`src/rtl/tdm_pkg.sv`:
```
// ---------------------------------------------------------------------------
// tdm_pkg
// Shared types and constants for the TDM burst framer (clk100m domain).
//   DATA_W            : width of the post_processing result word (8+8+1)
//   SYNC_WORD_DEFAULT : default frame header word
//   framer_state_t    : framer FSM states
// ---------------------------------------------------------------------------
package tdm_pkg;

  localparam int DATA_W = 17;

  localparam logic [DATA_W-1:0] SYNC_WORD_DEFAULT = 17'h1_5A5A;

  typedef enum logic [1:0] {
    IDLE,
    HDR,
    PAYLOAD,
    TRAILER
  } framer_state_t;

endpackage

```
`src/rtl/sync_fifo.sv`:
```
// ---------------------------------------------------------------------------
// sync_fifo
// Single-clock FIFO with an occupancy counter.
//   clk, rst : clock, synchronous active-high reset (empties the FIFO)
//   wr_en    : write request, ignored while full
//   wr_data  : write word
//   rd_en    : pop request, ignored while empty
//   rd_data  : head word, driven from the storage registers
//   full     : count == DEPTH
//   empty    : count == 0
//   count    : registered occupancy, 0..DEPTH
// DEPTH must be a power of two so the pointers wrap naturally.
// ---------------------------------------------------------------------------
module sync_fifo #(
  parameter int WIDTH = 17,
  parameter int DEPTH = 16,
  localparam int PTR_W = $clog2(DEPTH),
  localparam int CNT_W = PTR_W + 1
) (
  input  logic             clk,
  input  logic             rst,
  input  logic             wr_en,
  input  logic [WIDTH-1:0] wr_data,
  input  logic             rd_en,
  output logic [WIDTH-1:0] rd_data,
  output logic             full,
  output logic             empty,
  output logic [CNT_W-1:0] count
);

  logic [WIDTH-1:0] mem [DEPTH];
  logic [PTR_W-1:0] wr_ptr;
  logic [PTR_W-1:0] rd_ptr;
  logic             push;
  logic             pop;

  // Flags derive from the registered count only, so a write is refused while
  // full even when a pop happens in the same cycle.
  assign full  = (count == CNT_W'(DEPTH));
  assign empty = (count == '0);
  assign push  = wr_en && !full;
  assign pop   = rd_en && !empty;

  assign rd_data = mem[rd_ptr];

  always_ff @(posedge clk) begin
    if (rst) begin
      wr_ptr <= '0;
      rd_ptr <= '0;
      count  <= '0;
    end else begin
      if (push) wr_ptr <= wr_ptr + 1'b1;
      if (pop)  rd_ptr <= rd_ptr + 1'b1;
      case ({push, pop})
        2'b10:   count <= count + 1'b1;
        2'b01:   count <= count - 1'b1;
        default: count <= count;
      endcase
    end
  end

  // Storage is data only; it carries no reset.
  always_ff @(posedge clk) begin
    if (push) mem[wr_ptr] <= wr_data;
  end

endmodule

```
`src/rtl/tdm_burst_framer.sv`:
```
// ---------------------------------------------------------------------------
// tdm_burst_framer
// Buffers the post_processing result stream and emits fixed-length frames:
// sync header, BURST_LEN payload words and, when TDM_FRAMER_CHECKSUM_EN is
// defined, an XOR checksum trailer. Output uses a valid/ready handshake.
//   clk, rst   : clk100m, synchronous active-high reset
//   din        : input word, din_valid qualifies it
//   dout       : framed output word, dout_valid qualifies it
//   dout_ready : consumer accepts dout on dout_valid && dout_ready
//   dout_sof   : high with the header word
//   dout_eof   : high with the last word of the frame
//   overflow   : sticky, an input word was dropped because the FIFO was full
//   frame_cnt  : completed frames, wraps at 16 bits
// Optional macro: TDM_FRAMER_CHECKSUM_EN (adds the checksum trailer).
// ---------------------------------------------------------------------------
module tdm_burst_framer
  import tdm_pkg::*;
#(
  parameter int               WIDTH      = DATA_W,
  parameter int               BURST_LEN  = 8,
  parameter int               FIFO_DEPTH = 16,
  parameter logic [WIDTH-1:0] SYNC_WORD  = WIDTH'(SYNC_WORD_DEFAULT)
) (
  input  logic             clk,
  input  logic             rst,
  input  logic [WIDTH-1:0] din,
  input  logic             din_valid,
  output logic [WIDTH-1:0] dout,
  output logic             dout_valid,
  input  logic             dout_ready,
  output logic             dout_sof,
  output logic             dout_eof,
  output logic             overflow,
  output logic [15:0]      frame_cnt
);

  localparam int CNT_W = $clog2(FIFO_DEPTH) + 1;
  localparam int IDX_W = $clog2(BURST_LEN);

  localparam logic [CNT_W-1:0] BURST_CNT = CNT_W'(BURST_LEN);
  localparam logic [IDX_W-1:0] LAST_IDX  = IDX_W'(BURST_LEN - 1);
`ifndef TDM_FRAMER_CHECKSUM_EN
  localparam logic [IDX_W-1:0] PRE_LAST  = IDX_W'(BURST_LEN - 2);
`endif

  framer_state_t    state;
  logic [IDX_W-1:0] idx;
  logic [WIDTH-1:0] fifo_head;
  logic [CNT_W-1:0] fifo_count;
  logic             fifo_full;
  logic             fifo_empty;
  logic             fifo_pop;
  logic             xfer;
  logic             burst_ready;
`ifdef TDM_FRAMER_CHECKSUM_EN
  logic [WIDTH-1:0] csum;
`endif

  sync_fifo #(
    .WIDTH (WIDTH),
    .DEPTH (FIFO_DEPTH)
  ) u_fifo (
    .clk     (clk),
    .rst     (rst),
    .wr_en   (din_valid),
    .wr_data (din),
    .rd_en   (fifo_pop),
    .rd_data (fifo_head),
    .full    (fifo_full),
    .empty   (fifo_empty),
    .count   (fifo_count)
  );

  assign xfer        = dout_valid && dout_ready;
  assign burst_ready = (fifo_count >= BURST_CNT);

  // The output register refills from the FIFO head in the same cycle the
  // current word is accepted: on the header, and on every payload word except
  // the last (the last one's successor is the trailer or the next header).
  assign fifo_pop = xfer && !fifo_empty &&
                    ((state == HDR) || ((state == PAYLOAD) && (idx != LAST_IDX)));

  // --- framer FSM and registered output stage ---
  always_ff @(posedge clk) begin
    if (rst) begin
      state      <= IDLE;
      idx        <= '0;
      dout       <= '0;
      dout_valid <= 1'b0;
      dout_sof   <= 1'b0;
      dout_eof   <= 1'b0;
      frame_cnt  <= 16'd0;
    end else begin
      case (state)
        IDLE: begin
          // A frame only starts with a whole burst buffered, so the payload
          // can never underrun mid-frame.
          if (burst_ready) begin
            dout       <= SYNC_WORD;
            dout_valid <= 1'b1;
            dout_sof   <= 1'b1;
            dout_eof   <= 1'b0;
            state      <= HDR;
          end
        end

        HDR: begin
          if (xfer) begin
            dout     <= fifo_head;
            dout_sof <= 1'b0;
            dout_eof <= 1'b0;
            idx      <= '0;
            state    <= PAYLOAD;
`ifdef TDM_FRAMER_CHECKSUM_EN
            csum     <= '0;
`endif
          end
        end

        PAYLOAD: begin
          if (xfer) begin
`ifdef TDM_FRAMER_CHECKSUM_EN
            csum <= csum ^ dout;
`endif
            if (idx != LAST_IDX) begin
              dout <= fifo_head;
              idx  <= idx + 1'b1;
`ifndef TDM_FRAMER_CHECKSUM_EN
              dout_eof <= (idx == PRE_LAST);
`endif
            end else begin
`ifdef TDM_FRAMER_CHECKSUM_EN
              // The word being accepted is folded in directly so the trailer
              // is ready on the very next cycle.
              dout     <= csum ^ dout;
              dout_eof <= 1'b1;
              state    <= TRAILER;
`else
              frame_cnt <= frame_cnt + 16'd1;
              dout_eof  <= 1'b0;
              if (burst_ready) begin
                dout     <= SYNC_WORD;
                dout_sof <= 1'b1;
                state    <= HDR;
              end else begin
                dout_valid <= 1'b0;
                state      <= IDLE;
              end
`endif
            end
          end
        end

`ifdef TDM_FRAMER_CHECKSUM_EN
        TRAILER: begin
          if (xfer) begin
            frame_cnt <= frame_cnt + 16'd1;
            dout_eof  <= 1'b0;
            if (burst_ready) begin
              dout     <= SYNC_WORD;
              dout_sof <= 1'b1;
              state    <= HDR;
            end else begin
              dout_valid <= 1'b0;
              state      <= IDLE;
            end
          end
        end
`endif

        default: begin
          dout_valid <= 1'b0;
          dout_sof   <= 1'b0;
          dout_eof   <= 1'b0;
          state      <= IDLE;
        end
      endcase
    end
  end

  // --- sticky overflow ---
  always_ff @(posedge clk) begin
    if (rst) begin
      overflow <= 1'b0;
    end else if (din_valid && fifo_full) begin
      overflow <= 1'b1;
    end
  end

endmodule

```
`config.mk`:
```
export PLATFORM = asap7
export DESIGN_NAME = tdm_burst_framer
export DESIGN_NICKNAME = d
export VERILOG_FILES = /design/src/rtl/tdm_pkg.sv /design/src/rtl/sync_fifo.sv /design/src/rtl/tdm_burst_framer.sv
export SDC_FILE = /design/constraint.sdc
export NUM_CORES = 1
export LEC_CHECK = 0
export BUFFER_PORTS_ARGS = -buffer_cell BUFx2_ASAP7_75t_R
export CAP_MARGIN = 20
export CORE_UTILIZATION = 55
export CORNER = BC
export CTS_BUF_LIST = BUFx4_ASAP7_75t_R BUFx8_ASAP7_75t_R
export CTS_CLUSTER_SIZE = 30
export DETAILED_ROUTE_END_ITERATION = 16
export PLACE_DENSITY = 0.82
export SLEW_MARGIN = 20
export SYNTH_ARGS = -nofsm -noshare
export SYNTH_HDL_FRONTEND = slang
export SYNTH_SLANG_ARGS = --single-unit
```
`constraint.sdc`:
```
# times in ps, capacitances in fF
create_clock -name clk -period 500 [get_ports clk]
set_input_delay 100 -clock clk [delete_from_list [all_inputs] [get_ports clk]]
set_output_delay 100 -clock clk [all_outputs]
set_load 2 [all_outputs]
```
# Word-level counts from Yosys, hierarchy flattened

Memories as Yosys holds them, arrays and structs flattened. A register that Yosys moved wholly into a read port is not among the register bits.
Cells that the tools add are included.

$add $sub $neg: 6
$lt $le $gt $ge: 1
Equality and inequality tests: 13
Multiplexer cells: 34
Bitwise gates (word level): 2
Reductions and logical operators: 22

Operator list:

| kind                                                                  | number |
|---|---|
| 17-bit 2-to-1 mux                                                     | 4 |
| 17-bit case mux with 3 select lines                                   | 1 |
| 16-bit by 1-bit adder with 16-bit output, second input constant       | 1 |
| 1-bit 2-to-1 mux                                                      | 14 |
| 3-bit AND reduction                                                   | 4 |
| 2-bit inequality test, second input constant                          | 5 |
| 5-bit case mux with 2 select lines                                    | 1 |
| 3-bit 2-to-1 mux                                                      | 3 |
| 1-bit case mux with 3 select lines                                    | 3 |
| 4-bit by 1-bit adder with 4-bit output, second input constant         | 2 |
| 2-bit 2-to-1 mux                                                      | 4 |
| 4-bit 2-to-1 mux                                                      | 2 |
| 4-bit AND reduction                                                   | 2 |
| 1-bit logical AND                                                     | 7 |
| 2-bit case mux with 3 select lines                                    | 1 |
| 3-bit case mux with 2 select lines                                    | 1 |
| 5-bit by 1-bit adder with 5-bit output, second input constant         | 1 |
| 5-bit == test, second input constant                                  | 1 |
| 5-bit by 4-bit >= comparator with 1-bit output, second input constant | 1 |
| 5-bit logical NOT                                                     | 1 |
| 5-bit AND reduction                                                   | 1 |
| 5-bit by 1-bit subtractor with 5-bit output, second input constant    | 1 |
| 2-bit by 1-bit == test with 1-bit output, second input constant       | 2 |
| 2-bit == test, second input constant                                  | 2 |
| other kinds (10)                                                      | 13 |

Flip-flop bits (word level): 55
Bits in writable memories: 272
Input bits: 21
Output and inout bits: 37
Memories kept: 1

Memories:

| name       | depth | bits a word | rd ports | clocked after memory_dff | write ports | RTL line        | RTL |
|---|---|---|---|---|---|---|---|
| u_fifo.mem | 16    | 17          | 1        | 1                        | 1           | sync_fifo.sv:31 | `logic [WIDTH-1:0] mem [DEPTH];` |

# Longest topological paths before layout

Gate-level depths: netlist (run 1).

Depth after elaboration: 7
Mapped depth: 12

# Modules after synthesis

Synthesis (run 1) repeated with hierarchy kept, for this count alone.

Cell total of the unflattened synthesis: 1799
Area, all modules: 229.154 µm²

Modules (own cells, without submodules):

| module           | times used | cells each | area an instance (µm²) | seq. area each (µm²) |
|---|---|---|---|---|
| sync_fifo        | 1          | 1571       | 200.154                | 84.272 |
| tdm_burst_framer | 1          | 228        | 29.000                 | 12.247 |

# Least setup slack after synthesis (run 1)

Ideal clock, no wire load.

Path type: input to register
Start point: input din_valid
End point: register u_fifo.count[3]
Library setup time: 15.1 ps
Arrival: 303.5 ps
Slack: 181.4 ps
Cell stages on the path: 11
Path buffers: 1
Cell sequence: INVx1 -> AOI21x1 -> BUFx3 -> AOI211x1 -> FAx1 -> INVx1 -> FAx1 -> INVx1 -> NAND3x1 -> AND4x1 -> AO21x1

Longest elaborated chain between the ends: 3
Elaborated cells on any way between the ends: 5
Classes of those cells: eq/ne (2); mux (1); reduce/logical (2)

RTL lines:

| element                                                                          | RTL line               | RTL |
|---|---|---|
| start, declared                                                                  | tdm_burst_framer.sv:27 | `input logic din_valid,` |
| 1-bit logical AND (*)                                                            | sync_fifo.sv:41        | `assign push = wr_en && !full;` |
| 2-bit by 1-bit == test with 1-bit output / 2-bit == test (equally long branches) | sync_fifo.sv:54        | `case ({push, pop})` |
| 5-bit case mux with 2 select lines / 2-bit nonzero test (equally long branches)  | --                     |  |
| end signal, assigned                                                             | sync_fifo.sv:55        | `2'b10: count <= count + 1'b1;` |
| end signal, assigned                                                             | sync_fifo.sv:56        | `2'b01: count <= count - 1'b1;` |
| end signal, assigned                                                             | sync_fifo.sv:57        | `default: count <= count;` |
| end, declared                                                                    | sync_fifo.sv:28        | `output logic [CNT_W-1:0] count` |

Every way passes the cells marked *; elsewhere a longest branch is shown, timed or not.
A chain may end at the register's enable or synchronous reset.

==> results of run 1 <==
## cell type report
class / count / share of cell area, %
clock buffer: 58 / 3.977
timing repair buffer: 77 / 2.722
inverter: 128 / 2.466
tap: 146 / 1.870
clock inverter: 6 / 0.2754
sequential: 331 / 42.42
multi-input combinational: 1092 / 46.27
## critical path, delay by kind of cell, from the launching register on
kind                   cells  cell delay (ps)
AO/OA/AOI/OAI              5               89
buffers and inverters      2              121
flip-flops                 1               60
## cells by family after synthesis
family | Yosys count | synth area share [%]
compound gates | 541 | 25.06
simple gates | 534 | 21.97
fa+ha+maj | 2 | 0.1873
xor+xnor | 15 | 1.110
flops | 331 | 44.28
buf+inv | 270 | 7.385
## state kept, by name, indices dropped and copies added (netlist names), 2 cells and up, named ones only
signal and count:
state 2, idx 3, u_fifo.wr_ptr 4, dout 17, frame_cnt 16, u_fifo.mem 272, u_fifo.rd_ptr 4, u_fifo.count 5
## cell usage in the layout (no fill, tap or decap), types with 2 or more instances in the layout
master                netlist  routed
AND2x2_ASAP7_75t_R        103     103
AND3x1_ASAP7_75t_R         16      16
AND4x1_ASAP7_75t_R         10      10
AND5x1_ASAP7_75t_R          2       2
AND5x2_ASAP7_75t_R          2       2
AO21x1_ASAP7_75t_R        324     324
AO221x1_ASAP7_75t_R         2       2
AO22x1_ASAP7_75t_R          4       4
AO32x1_ASAP7_75t_R          7       7
AO33x2_ASAP7_75t_R          8       8
AOI21x1_ASAP7_75t_R         6       6
AOI221x1_ASAP7_75t_R        9       9
AOI22x1_ASAP7_75t_R         5       5
BUFx2_ASAP7_75t_R         136      57
BUFx3_ASAP7_75t_R           5      18
BUFx4_ASAP7_75t_R           0      15
BUFx8_ASAP7_75t_R           0      43
DFFHQNx1_ASAP7_75t_R      331     329
FAx1_ASAP7_75t_R            2       2
INVx1_ASAP7_75t_R         128     127
INVx2_ASAP7_75t_R           0       5
NAND2x1_ASAP7_75t_R       112     112
NAND3x1_ASAP7_75t_R         3       3
NOR2x1_ASAP7_75t_R        249     249
OA211x2_ASAP7_75t_R        73      73
OA21x2_ASAP7_75t_R         66      66
OA33x2_ASAP7_75t_R         20      20
OAI21x1_ASAP7_75t_R        16      16
OR2x2_ASAP7_75t_R           4       4
OR3x1_ASAP7_75t_R          16      16
OR4x1_ASAP7_75t_R           9       9
OR5x1_ASAP7_75t_R           6       6
XNOR2x2_ASAP7_75t_R        12      12
XOR2x2_ASAP7_75t_R          2       2
## power groups by stage
| stage | combinational (mW) | sequential, mW | clock [mW] |
|---|---|---|---|
| 2_1_floorplan | 0.389 | 1.33 | 0 |
| 3_3_place_gp | 0.412 | 1.34 | 0 |
| 3_5_place_dp | 0.416 | 1.34 | 0 |
| 4_1_cts | 0.419 | 1.31 | 0.815 |
| 5_1_grt | 0.439 | 1.31 | 0.847 |
| 6_report | 0.421 | 1.31 | 0.816 |
## final timing paths
check,start,end,slack [ps],depth (start not counted)
min,u_fifo.mem[14][13]$_DFFE_PP_,u_fifo.mem[14][13]$_DFFE_PP_,45,2
max reg2reg,flip-flop,dout[4]$_SDFFE_PP0P_,171,7
min reg2reg,u_fifo.mem[14][13]$_DFFE_PP_,u_fifo.mem[14][13]$_DFFE_PP_,45,2
max,flip-flop,dout[4]$_SDFFE_PP0P_,171,7
## layer usage
layer,global-route usage (%),part of all wire (%),vias up
M1,-,-,5626
M2,25.48,38,7899
M3,21.82,48,894
M4,2.584,11,107
M5,2.266,2.7,0
M6,0,0,0
M7,0,0,-
## through the flow
step / utilization, % / area [sq um] / cells / hold slack, ps
final: 58.12 / 227.7 / 1838 / 45.10
after global routing: 58.12 / 227.7 / 1838 / 46.16
after detailed placement: 55.57 / 217.7 / 1773 / 44.42
after floorplan: - / 218.0 / 1693 / 40.72
after CTS: 58.04 / 227.3 / 1837 / 45.24
after global placement: 55.57 / 217.7 / 1773 / 44.43
==> results, run 1 <==
- For this run, the post-layout net count is 1691.
- The remaining antenna violation count is 0.
- After routing, the total negative slack on setup checks comes to 0 ps.
- In the post-synthesis netlist, the cell with the most instances is DFFHQNx1_ASAP7_75t_R.
- After synthesis, flip-flops and latches occupy 44.28% of the total area.
- The max-slew violation total from the final report is 0.
- The area growth from synthesis to layout is 4.449%.
- In this run switching power makes up 23.84% of total power.
- In this run, post-CTS hold repair placed 0 buffers.
- By area the synthesized netlist is led by DFFHQNx1_ASAP7_75t_R (44%), AO21x1_ASAP7_75t_R (13%), NOR2x1_ASAP7_75t_R (10%).
- In this run the worst path has a maximum fanout of 74.
- The layout has 1845 filler cells.
- The routed design has 4333 um of wire.
- The classification of the worst setup path is flip-flop to flip-flop.
- 58 I/O pins were placed.
- Counting instances in the post-synthesis netlist gives the leading cell types as DFFHQNx1_ASAP7_75t_R (331), AO21x1_ASAP7_75t_R (324), NOR2x1_ASAP7_75t_R (249), BUFx2_ASAP7_75t_R (136), INVx1_ASAP7_75t_R (128).
- Overall power consumption after layout is estimated at 2.544 mW.
- The minimum clock period is 329.2 ps.
- Clock latency on the worst-skew pair, taken at its later pin, is 73 ps.
- The maximum count of clock buffers along a single path is 3.
- The clock network fraction of design power is 32.1%.
- Entering global routing, the biggest net connects 93 pins.
- Among all flip-flop cells after synthesis, the most frequent one is DFFHQNx1_ASAP7_75t_R.
- The M3 wire length is 2089 um.
- Counting flops with an async set or reset pin after synthesis yields a share of 0%.
- In the global route stage, overall resource usage came out at 10.71%.
- The number of global-route vias before repair is 13190.
- Summed over all layers, the global routing overflow is 0.
- TritonCTS created 38 clock buffers.
- The post-route netlist has 25.77% of its cells at a drive strength greater than 1.
- Sequential cells burn 51.4% of the power.
- Dividing the final minimum period by the clock period gives 65.85%.
- Traced cell by cell, the critical path runs through INVx2 > BUFx3 > AO21x1 > OA21x2 > OA21x2 > OA33x2 > AOI221x1.
- The clock transition time at the flip-flop clock pins of the worst setup and hold paths is 12 ps.
- The number of detailed-route iterations in the first pass is 4.
- The slowest stage of the critical path is the INVx2_ASAP7_75t_R cell.
- Port buffering added 57 buffers.
- The internal power of the cells is 1.938 mW.
- The placed wire-length estimate after detailed placement is 2654 um.
- The run finished with clean final reports.
- The routed length on M4 is 480 um.
- The fraction of post-synthesis cell area in the top cell type by area is 44.28%.
- The achievable clock frequency is 3.037 GHz.
- STA classifies the critical path endpoint as a flip-flop.
- Post-CTS timing repair inserted 0 buffers for setup.
- STA puts the critical path data required time at 558 ps.
- The antenna cell count is 0.
- Of the total power, combinational logic draws 16.5%.
- The clock tree skew after final layout is 5.883 ps.
- The via count is 14530.
- Setup repair after global routing left no endpoint under its margin.
- The post-synthesis average cell area is 0.1287 sq um.
- The transition at the pin with the smallest max-transition slack is 240.9 ps.
- STA classifies the critical path startpoint as a flip-flop.
- The warning count from the yosys run is 1.
- The area enclosed by the die boundary is 479.9 sq um.
- In this run, the number of DRC markers left after iteration 0 of detailed routing was 342.
- The core box area is 391.7 sq um.
- The clock net in this run drives a total of 331 sinks.
- After detailed routing, the average wire length per cell comes to 2.357 um.
- The count of H-tree levels built during CTS is 2.
- The most repeated library cell on the critical path is OA21x2_ASAP7_75t_R.
- After synthesis, the netlist uses 36 different library cells.
- The count of mapped cells out of synthesis is 1693.
- Post-CTS repair changed the size of 0 cells.
- The largest incremental delay on the critical path is 70 ps.
- Setup violations remaining at the end of the flow were counted as 0.
- The number of maximum-capacitance constraint violations is 0.
- Across all setup checks in the final design, the least slack found is 170.8 ps.
- The library cell used as clock root buffer is BUFx4_ASAP7_75t_R.
- The mapped netlist covers 218.0 sq um.
- In this run the static leakage power is 147.5 nW.
- The maximum VDD drop is 3716 uV.
- The relative slew slack is 24.72%.
- The horizontal extent of the die is 21.91 um.
- The net switching power of the design is 606.5 uW.
- When the netlist entered floorplanning its net count stood at 1716.
- Using the TritonRoute via totals, the vias-per-cell ratio works out to 7.903.
- After detailed routing, the wire length on M2 is 1646 um.
- The first-pass GRT wire length is 6751 um.
- OpenSTA, run right after detailed placement, puts the worst setup slack at 140.0 ps.
- The area occupied by multi-input gates is 105.3 sq um.
- The total number of placement rows is 73.
- The tightest min-delay check is of the flip-flop to flip-flop type.
- Dividing total power by cell area gives a power density of 11180 mW/mm^2.
- The total area of sequential cells is 96.56 sq um.
- TritonCTS built the clock tree.
- The number of endpoints with negative hold slack in the final report is 0.
- The initial cell density of the core is 55.65%.
- In this run, synthesis produced a sequential element count of 331.
- The weighted congestion reported at the end of routability-driven placement is 0.5619.
- STA puts the critical path data arrival time at 387 ps.
- The detailed-route DRC error count is 0.
- The cell taking the most area after synthesis is DFFHQNx1_ASAP7_75t_R.
- Measured along the y axis, the die boundary spans 21.91 um.
No activity file was read; power rests on OpenSTA's default activity.
==> run 2: changes to the inputs <==
PLACE_DENSITY = 0.85   (was 0.82)
clock period = 290 ps   (was 500 ps; I/O delays follow)
==> run 2 against run 1 <==
Worst setup slack worse by 160 ps. Wire length down 1.2%. Final cell count up 1.8%. Critical path type unchanged. Critical endpoint is now u_fifo.count[3]$_SDFFE_PP0P_. Highest routed layer unchanged.
==> results, run 2 (synthesized netlist as in run 1, its figures left out) <==
- For this design the total switching power over the nets is 1.032 mW.
- The post-route netlist has 27.19% of its cells at a drive strength greater than 1.
- The wire length after detailed routing is 4283 um.
- Of the total power, registers draw 51.4%.
- The count of routing violations after the opening detailed-route iteration is 343.
- Clock-pin slew was measured on the worst setup and hold paths at 12 ps.
- Net switching is 23.56% of the power.
- The number of buffers added for setup after CTS is 0.
- The endpoint kind of the worst setup timing path is a flip-flop.
- The minimum clock period is 279.0 ps.
- Derived from the worst setup path, the maximum achievable clock frequency is 3.584 GHz.
- The commonest non-fill, non-tap cell in the layout is DFFHQNx1_ASAP7_75t_R.
- The overall power of the completed layout is 4.382 mW.
- After detailed routing, the average wire length per cell comes to 2.289 um.
- The maximum fanout count along the critical path is 3.
- The maximum count of clock buffers along a single path is 3.
- The transition at the pin with the smallest max-transition slack is 178.8 ps.
- The die is 21.91 um tall.
- The number of endpoints with negative hold slack in the final report is 0.
- In the global route stage, overall resource usage came out at 10.65%.
- Combinational logic is responsible for 16.7% of the overall power.
- 58 I/O pins were placed.
- The maximum VDD drop is 6756 uV.
- The first-pass GRT wire length is 6734 um.
- The horizontal extent of the die is 21.91 um.
- The H-tree was split into 2 levels.
- The relative slew slack is 44.12%.
- The analysis attributes to cell leakage a power of 153.0 nW.
- The total area of sequential cells is 96.56 sq um.
- The area enclosed by the die boundary is 479.9 sq um.
- Once detail routing completed, the nets flagged for antenna violations numbered 0.
- The classification of the worst setup path is flip-flop to flip-flop.
- The largest register by flop count is u_fifo.mem.
- Data on the critical path is required at its endpoint by 355 ps.
- For this design, the slowest cell found on the critical path is DFFHQNx1_ASAP7_75t_R.
- The net count of the finished layout is 1722.
- The placed wire-length estimate after detailed placement is 2706 um.
- The critical path contains buffers and inverters numbering 2 combined.
- The worst hold path belongs to the class primary input to flip-flop.
- The clock tree skew after final layout is 5.606 ps.
- The tree is rooted in a BUFx4_ASAP7_75t_R.
- The number of I/O port buffers is 57.
- Counting every sink on the clock net gives 331.
- The clock insertion delay at the later pin of the skew report is 72 ps.
- The number of clock buffers added by TritonCTS is 37.
- In the final layout, the multi-input gates occupy 105.3 sq um.
- Setup repair after global routing left no endpoint under its margin.
- The number of global-route vias before repair is 13400.
- The largest registers in the layout are u_fifo.mem: 272 flops, dout: 17 flops, frame_cnt: 16 flops.
- In this run, the clock network consumes 31.9% of the power.
- The max-slew violation total from the final report came to 0.
- The initial cell density of the core is 55.65%.
- The top cell types in the final layout, fill and taps aside, are DFFHQNx1_ASAP7_75t_R (329), AO21x1_ASAP7_75t_R (324), NOR2x1_ASAP7_75t_R (249).
- The floorplan has 73 rows.
- The clock tree from TritonCTS is done.
- The largest incremental delay on the critical path is 42 ps.
- Dividing the final minimum period by the clock period gives 96.22%.
- The family of cells with the greatest summed delay on the critical path is simple AND/OR/NAND/NOR gates.
- In this run the power density over the cells is 18940 mW/mm^2.
- The total grt overflow is 0.
- The area growth from synthesis to layout is 6.168%.
- Internal power comes to 3.349 mW.
- In the final timing run, aggregate negative setup slack is 0 ps.
- After clock tree synthesis, the repair step resized 0 gates.
- The via count is 14680.
- Routability-driven placement finished with a final weighted congestion of 0.5658.
- The worst reg-to-reg setup slack is 11 ps.
- The detailed-route DRC error count is 0.
- The final count of negative-setup-slack endpoints is 0.
- Entering global routing, the biggest net connects 105 pins.
- The first TritonRoute pass finished after 4 iterations.
- Walking the worst path, the cells encountered are OR3x1 > NAND3x1 > AOI211x1 > FAx1 > INVx1 > FAx1 > INVx1 > OR3x1 > AND4x1 > AO21x1.
- The nature of the critical path startpoint is a flip-flop.
- Max-cap violations in this run came to 0.
- Data on the critical path arrives at its endpoint at 344 ps.
- The antenna cell count is 0.
- The flow ran to the end, and the final reports show no timing, DRC or antenna violations.
- Fill cells in the final layout number 1801.
- The core box area is 391.7 sq um.
- Dividing the detail-routed via count by the number of cells gives 7.843.
- Buffers inserted to repair hold after CTS numbered 0.
- The register with the most flip-flops in the layout has 272 of them.
-- run 2: path summary, 6_finish.rpt --
| path | startpoint | end | cells past startpoint |
|---|---|---|---|
| max reg2reg | idx[2]$_SDFFE_PP0P_ | u_fifo.count[3]$_SDFFE_PP0P_ | 10 |
| min reg2reg | dout[16]$_SDFFE_PP0P_ | dout[16]$_SDFFE_PP0P_ | 1 |
| min | rst | frame_cnt[6]$_SDFFE_PP0P_ | 2 |
| max | idx[2]$_SDFFE_PP0P_ | u_fifo.count[3]$_SDFFE_PP0P_ | 10 |
-- run 2: power by group through the flow --
stage | registers [mW] | logic [mW] | clock network (mW)
floorplan | 2.29 | 0.671 | 0
global placement | 2.30 | 0.716 | 0
detailed placement | 2.31 | 0.725 | 0
CTS | 2.25 | 0.729 | 1.40
global route | 2.26 | 0.763 | 1.45
finish | 2.25 | 0.731 | 1.40
-- run 2: layout make-up --
cell class / count / area share, %
clock inverters: 4 / 0.1071
well taps: 146 / 1.840
inverters: 128 / 2.426
flip-flops and latches: 331 / 41.73
repair buffers: 109 / 4.392
clock buffers: 61 / 3.982
multi-input cells: 1092 / 45.52
-- run 2: metrics by stage --
step	utilization, %	std cells	worst slack [ps]	hold slack (ps)	instance area [sq um]
2_1_floorplan	-	1693	1.391	40.72	218.0
3_3_place_gp	56.66	1806	19.24	42.95	221.9
3_5_place_dp	56.66	1806	12.46	42.10	221.9
4_1_cts	59.08	1871	12.17	6.450	231.4
5_1_grt	59.08	1871	0.9287	5.777	231.4
6_report	59.08	1871	10.96	10.04	231.4
-- run 2: routing by layer --
layer  vias up  wire [um]  track usage, %
M7           -          0               0
M6           0          0               0
M5           0        150           2.703
M4         116        460           1.963
M3         945       2080           21.97
M2        7924       1590           25.15
M1        5690          -               -
==> run 3: changes to the inputs <==
CELL_PAD_IN_SITES_DETAIL_PLACEMENT = 1   (was not set)
CELL_PAD_IN_SITES_GLOBAL_PLACEMENT = 2   (was not set)
CORE_UTILIZATION = 39   (was 55)
PLACE_DENSITY = 0.88   (was 0.85)
==> run 3 against run 2 <==
Critical path depth is the same. Cell area about the same. Maximum frequency is 6.8% higher. Die area increased by 37%. Sequential power is essentially flat. Combinational power hardly changed. Critical path type unchanged. Critical endpoint unchanged. Largest cell class unchanged. Highest routed layer unchanged.
==> results, run 3 (synthesized netlist as in run 1, its figures left out) <==
- The largest incremental delay on the critical path is 47 ps.
- Setup repair after global routing left no endpoint under its margin.
- The horizontal extent of the die is 25.64 um.
- The layer with the highest usage is M2.
- The number of detailed-route iterations in the first pass is 4.
- The average vias per placed instance is 7.711.
- The portion of the clock cycle consumed by the worst path in the final layout is 90.07%.
- The die span in y is 25.64 um.
- The core box area is 554.3 sq um.
- The clock insertion delay at the later pin of the skew report is 63 ps.
- The number of endpoints with negative hold slack in the final report came to 0.
- The number of maximum-capacitance constraint violations is 0.
- Leaving out fill and tap cells, the most frequent cell in the layout is DFFHQNx1_ASAP7_75t_R.
- The detailed-route DRC error count is 0.
- Across all layers, the routed design uses 14600 vias.
- The total of hold buffers inserted after clock tree synthesis is 0.
- The flip-flop count of the largest register, all copies and words added is 272.
- The final count of negative-setup-slack endpoints is 0.
- Routability-driven placement finished with a final weighted congestion of 0.5492.
- Summing internal, switching and leakage power gives 4.396 mW.
- The family of cells with the greatest summed delay on the critical path is simple AND/OR/NAND/NOR gates.
- The maximum VDD drop is 4212 uV.
- The worst hold path begins at rst.
- The filler cells instantiated in the layout total 3300.
- The worst hold-check path type is primary input to flip-flop.
- The achievable clock frequency is 3.829 GHz.
- Input and output buffers added on the ports amount to 57.
- The fraction of M3 tracks used by global routing is 18.35%.
- In the global route stage, overall resource usage came out at 8.845%.
- The clock tree skew after final layout is 3.816 ps.
- For this run, global-route usage on M4 was measured as 1.967%.
- The timing startpoint of the critical path is idx[1]$_SDFFE_PP0P_.
- The clock tree from TritonCTS is done.
- The remaining antenna violation count is 0.
- The M2 global-route usage is 21.08%.
- The count of nets after finishing is 1722.
- The die covers 657.4 sq um.
- The critical path goes through OR3x1 > NAND3x1 > AOI211x1 > FAx1 > INVx1 > FAx1 > INVx1 > OR3x1 > AND4x1 > AO21x1.
- The HPWL after detailed placement is 3021 um.
- The first global-routing pass estimated 7338 um of wire.
- After layout, the minimum clock period comes to 261.2 ps.
- The clock drives 331 sinks.
- The initial cell density of the core is 39.32%.
- The max-slew violation total from the final report was 0.
- The count of routing violations after the opening detailed-route iteration is 314.
- 58 I/O pins were placed.
- In this run the critical register-to-register path is launched from idx[1]$_SDFFE_PP0P_.
- At the pin with the least slew margin, the transition time is 138.6 ps.
- The cell area reported after detailed placement is 222.2 sq um.
- The maximum fanout count along the critical path is 5.
- The worst setup path is launched from a flip-flop.
- Entering global routing, the biggest net connects 105 pins.
- After clock tree synthesis, the repair step resized 0 gates.
- The total instance count after detailed placement is 1832.
- The flow ran to the end, and the final reports show no timing, DRC or antenna violations.
- The cell at the slowest stage of the critical path is DFFHQNx1_ASAP7_75t_R.
- The number of global-route vias before repair is 13720.
- The final cell area excluding filler cells is 231.6 sq um.
- The total number of placement rows is 87.
- Power spread over the standard cell area amounts to 18980 mW/mm^2.
- The count of H-tree levels built during CTS is 2.
- The register with the most flip-flops in the final layout is u_fifo.mem.
- The wire length per cell after detailed routing is 2.537 um.
- The clock transition time at the flip-flop clock pins of the worst setup and hold paths is 12 ps.
- The largest registers in the layout are u_fifo.mem: 272 flops, dout: 17 flops, frame_cnt: 16 flops.
- The relative slew slack is 56.69%.
- The classification of the worst setup path is flip-flop to flip-flop.
- For this design the static power due to leakage is 151.9 nW.
- For the worst setup path, the data required time is 352 ps.
- Across all hold checks on the routed design, the worst slack comes to 18.81 ps.
- The area growth from synthesis to layout is 6.242%.
- The number of non-filler instances in the completed layout is 1894.
- For the final routed database, the setup TNS stands at 0 ps.
- The wire length after detailed routing is 4805 um.
- The number of clock buffers added by TritonCTS is 39.
- Data on the critical path arrives at its endpoint at 323 ps.
- The antenna cell count is 0.
- Together, buffers and inverters on the worst path number 2.
- The number of buffers added for setup after CTS is 0.
- The post-route netlist has 26.98% of its cells at a drive strength greater than 1.
- Leaving out fill and tap cells, the most frequent cells in the layout are DFFHQNx1_ASAP7_75t_R (329), AO21x1_ASAP7_75t_R (324), NOR2x1_ASAP7_75t_R (249).
- The maximum count of clock buffers along a single path is 3.
- The endpoint kind of the worst setup timing path is a flip-flop.
- The library cell used as clock root buffer is BUFx8_ASAP7_75t_R.
- The total grt overflow is 0.
-- run 3: cell count changes in the layout (fill, tap and decap cells not counted) --
cell | before | now
INVx3_ASAP7_75t_R | 1 | 0
BUFx8_ASAP7_75t_R | 41 | 42
BUFx24_ASAP7_75t_R | 1 | 0
BUFx6f_ASAP7_75t_R | 19 | 18
INVx2_ASAP7_75t_R | 4 | 1
-- run 3: worst paths after layout --
| kind | endpoint | slack, ps | depth (start not counted) |
|---|---|---|---|
| min reg2reg | u_fifo.mem[12][6]$_DFFE_PP_ | 45 | 2 |
| max reg2reg | u_fifo.count[3]$_SDFFE_PP0P_ | 29 | 10 |
| min | frame_cnt[5]$_SDFFE_PP0P_ | 19 | 2 |
| max | u_fifo.count[3]$_SDFFE_PP0P_ | 29 | 10 |
-- run 3: final cells by class --
cell class | instances | area [sq um] | share of cell area, %
inverters | 128 | 5.613 | 2.424
flip-flops and latches | 331 | 96.56 | 41.70
clock buffers | 62 | 9.390 | 4.055
repair buffers | 107 | 9.579 | 4.137
well taps | 174 | 5.074 | 2.191
multi-input cells | 1092 | 105.3 | 45.49
-- run 3: through the flow --
| stage | worst slack [ps] | util [%] |
|---|---|---|
| after floorplan | 1.391 | - |
| after global placement | 26.53 | 40.08 |
| after detailed placement | 24.26 | 40.08 |
| after CTS | 28.32 | 41.77 |
| after global routing | 17.65 | 41.77 |
| final | 28.80 | 41.77 |
-- run 3: power breakdown --
part,switching [mW],total [mW],internal (mW)
combinational,0.268,0.731,0.462
clock,0.599,1.41,0.813
sequential,0.165,2.25,2.09
-- run 3: routing by layer --
layer	routed length [um]	vias up	part of all wire, %
M1	-	5684	-
M2	2021	8261	42
M3	2354	557	49
M4	324	102	6.7
M5	104	0	2.2
M6	0	0	0
M7	0	-	0
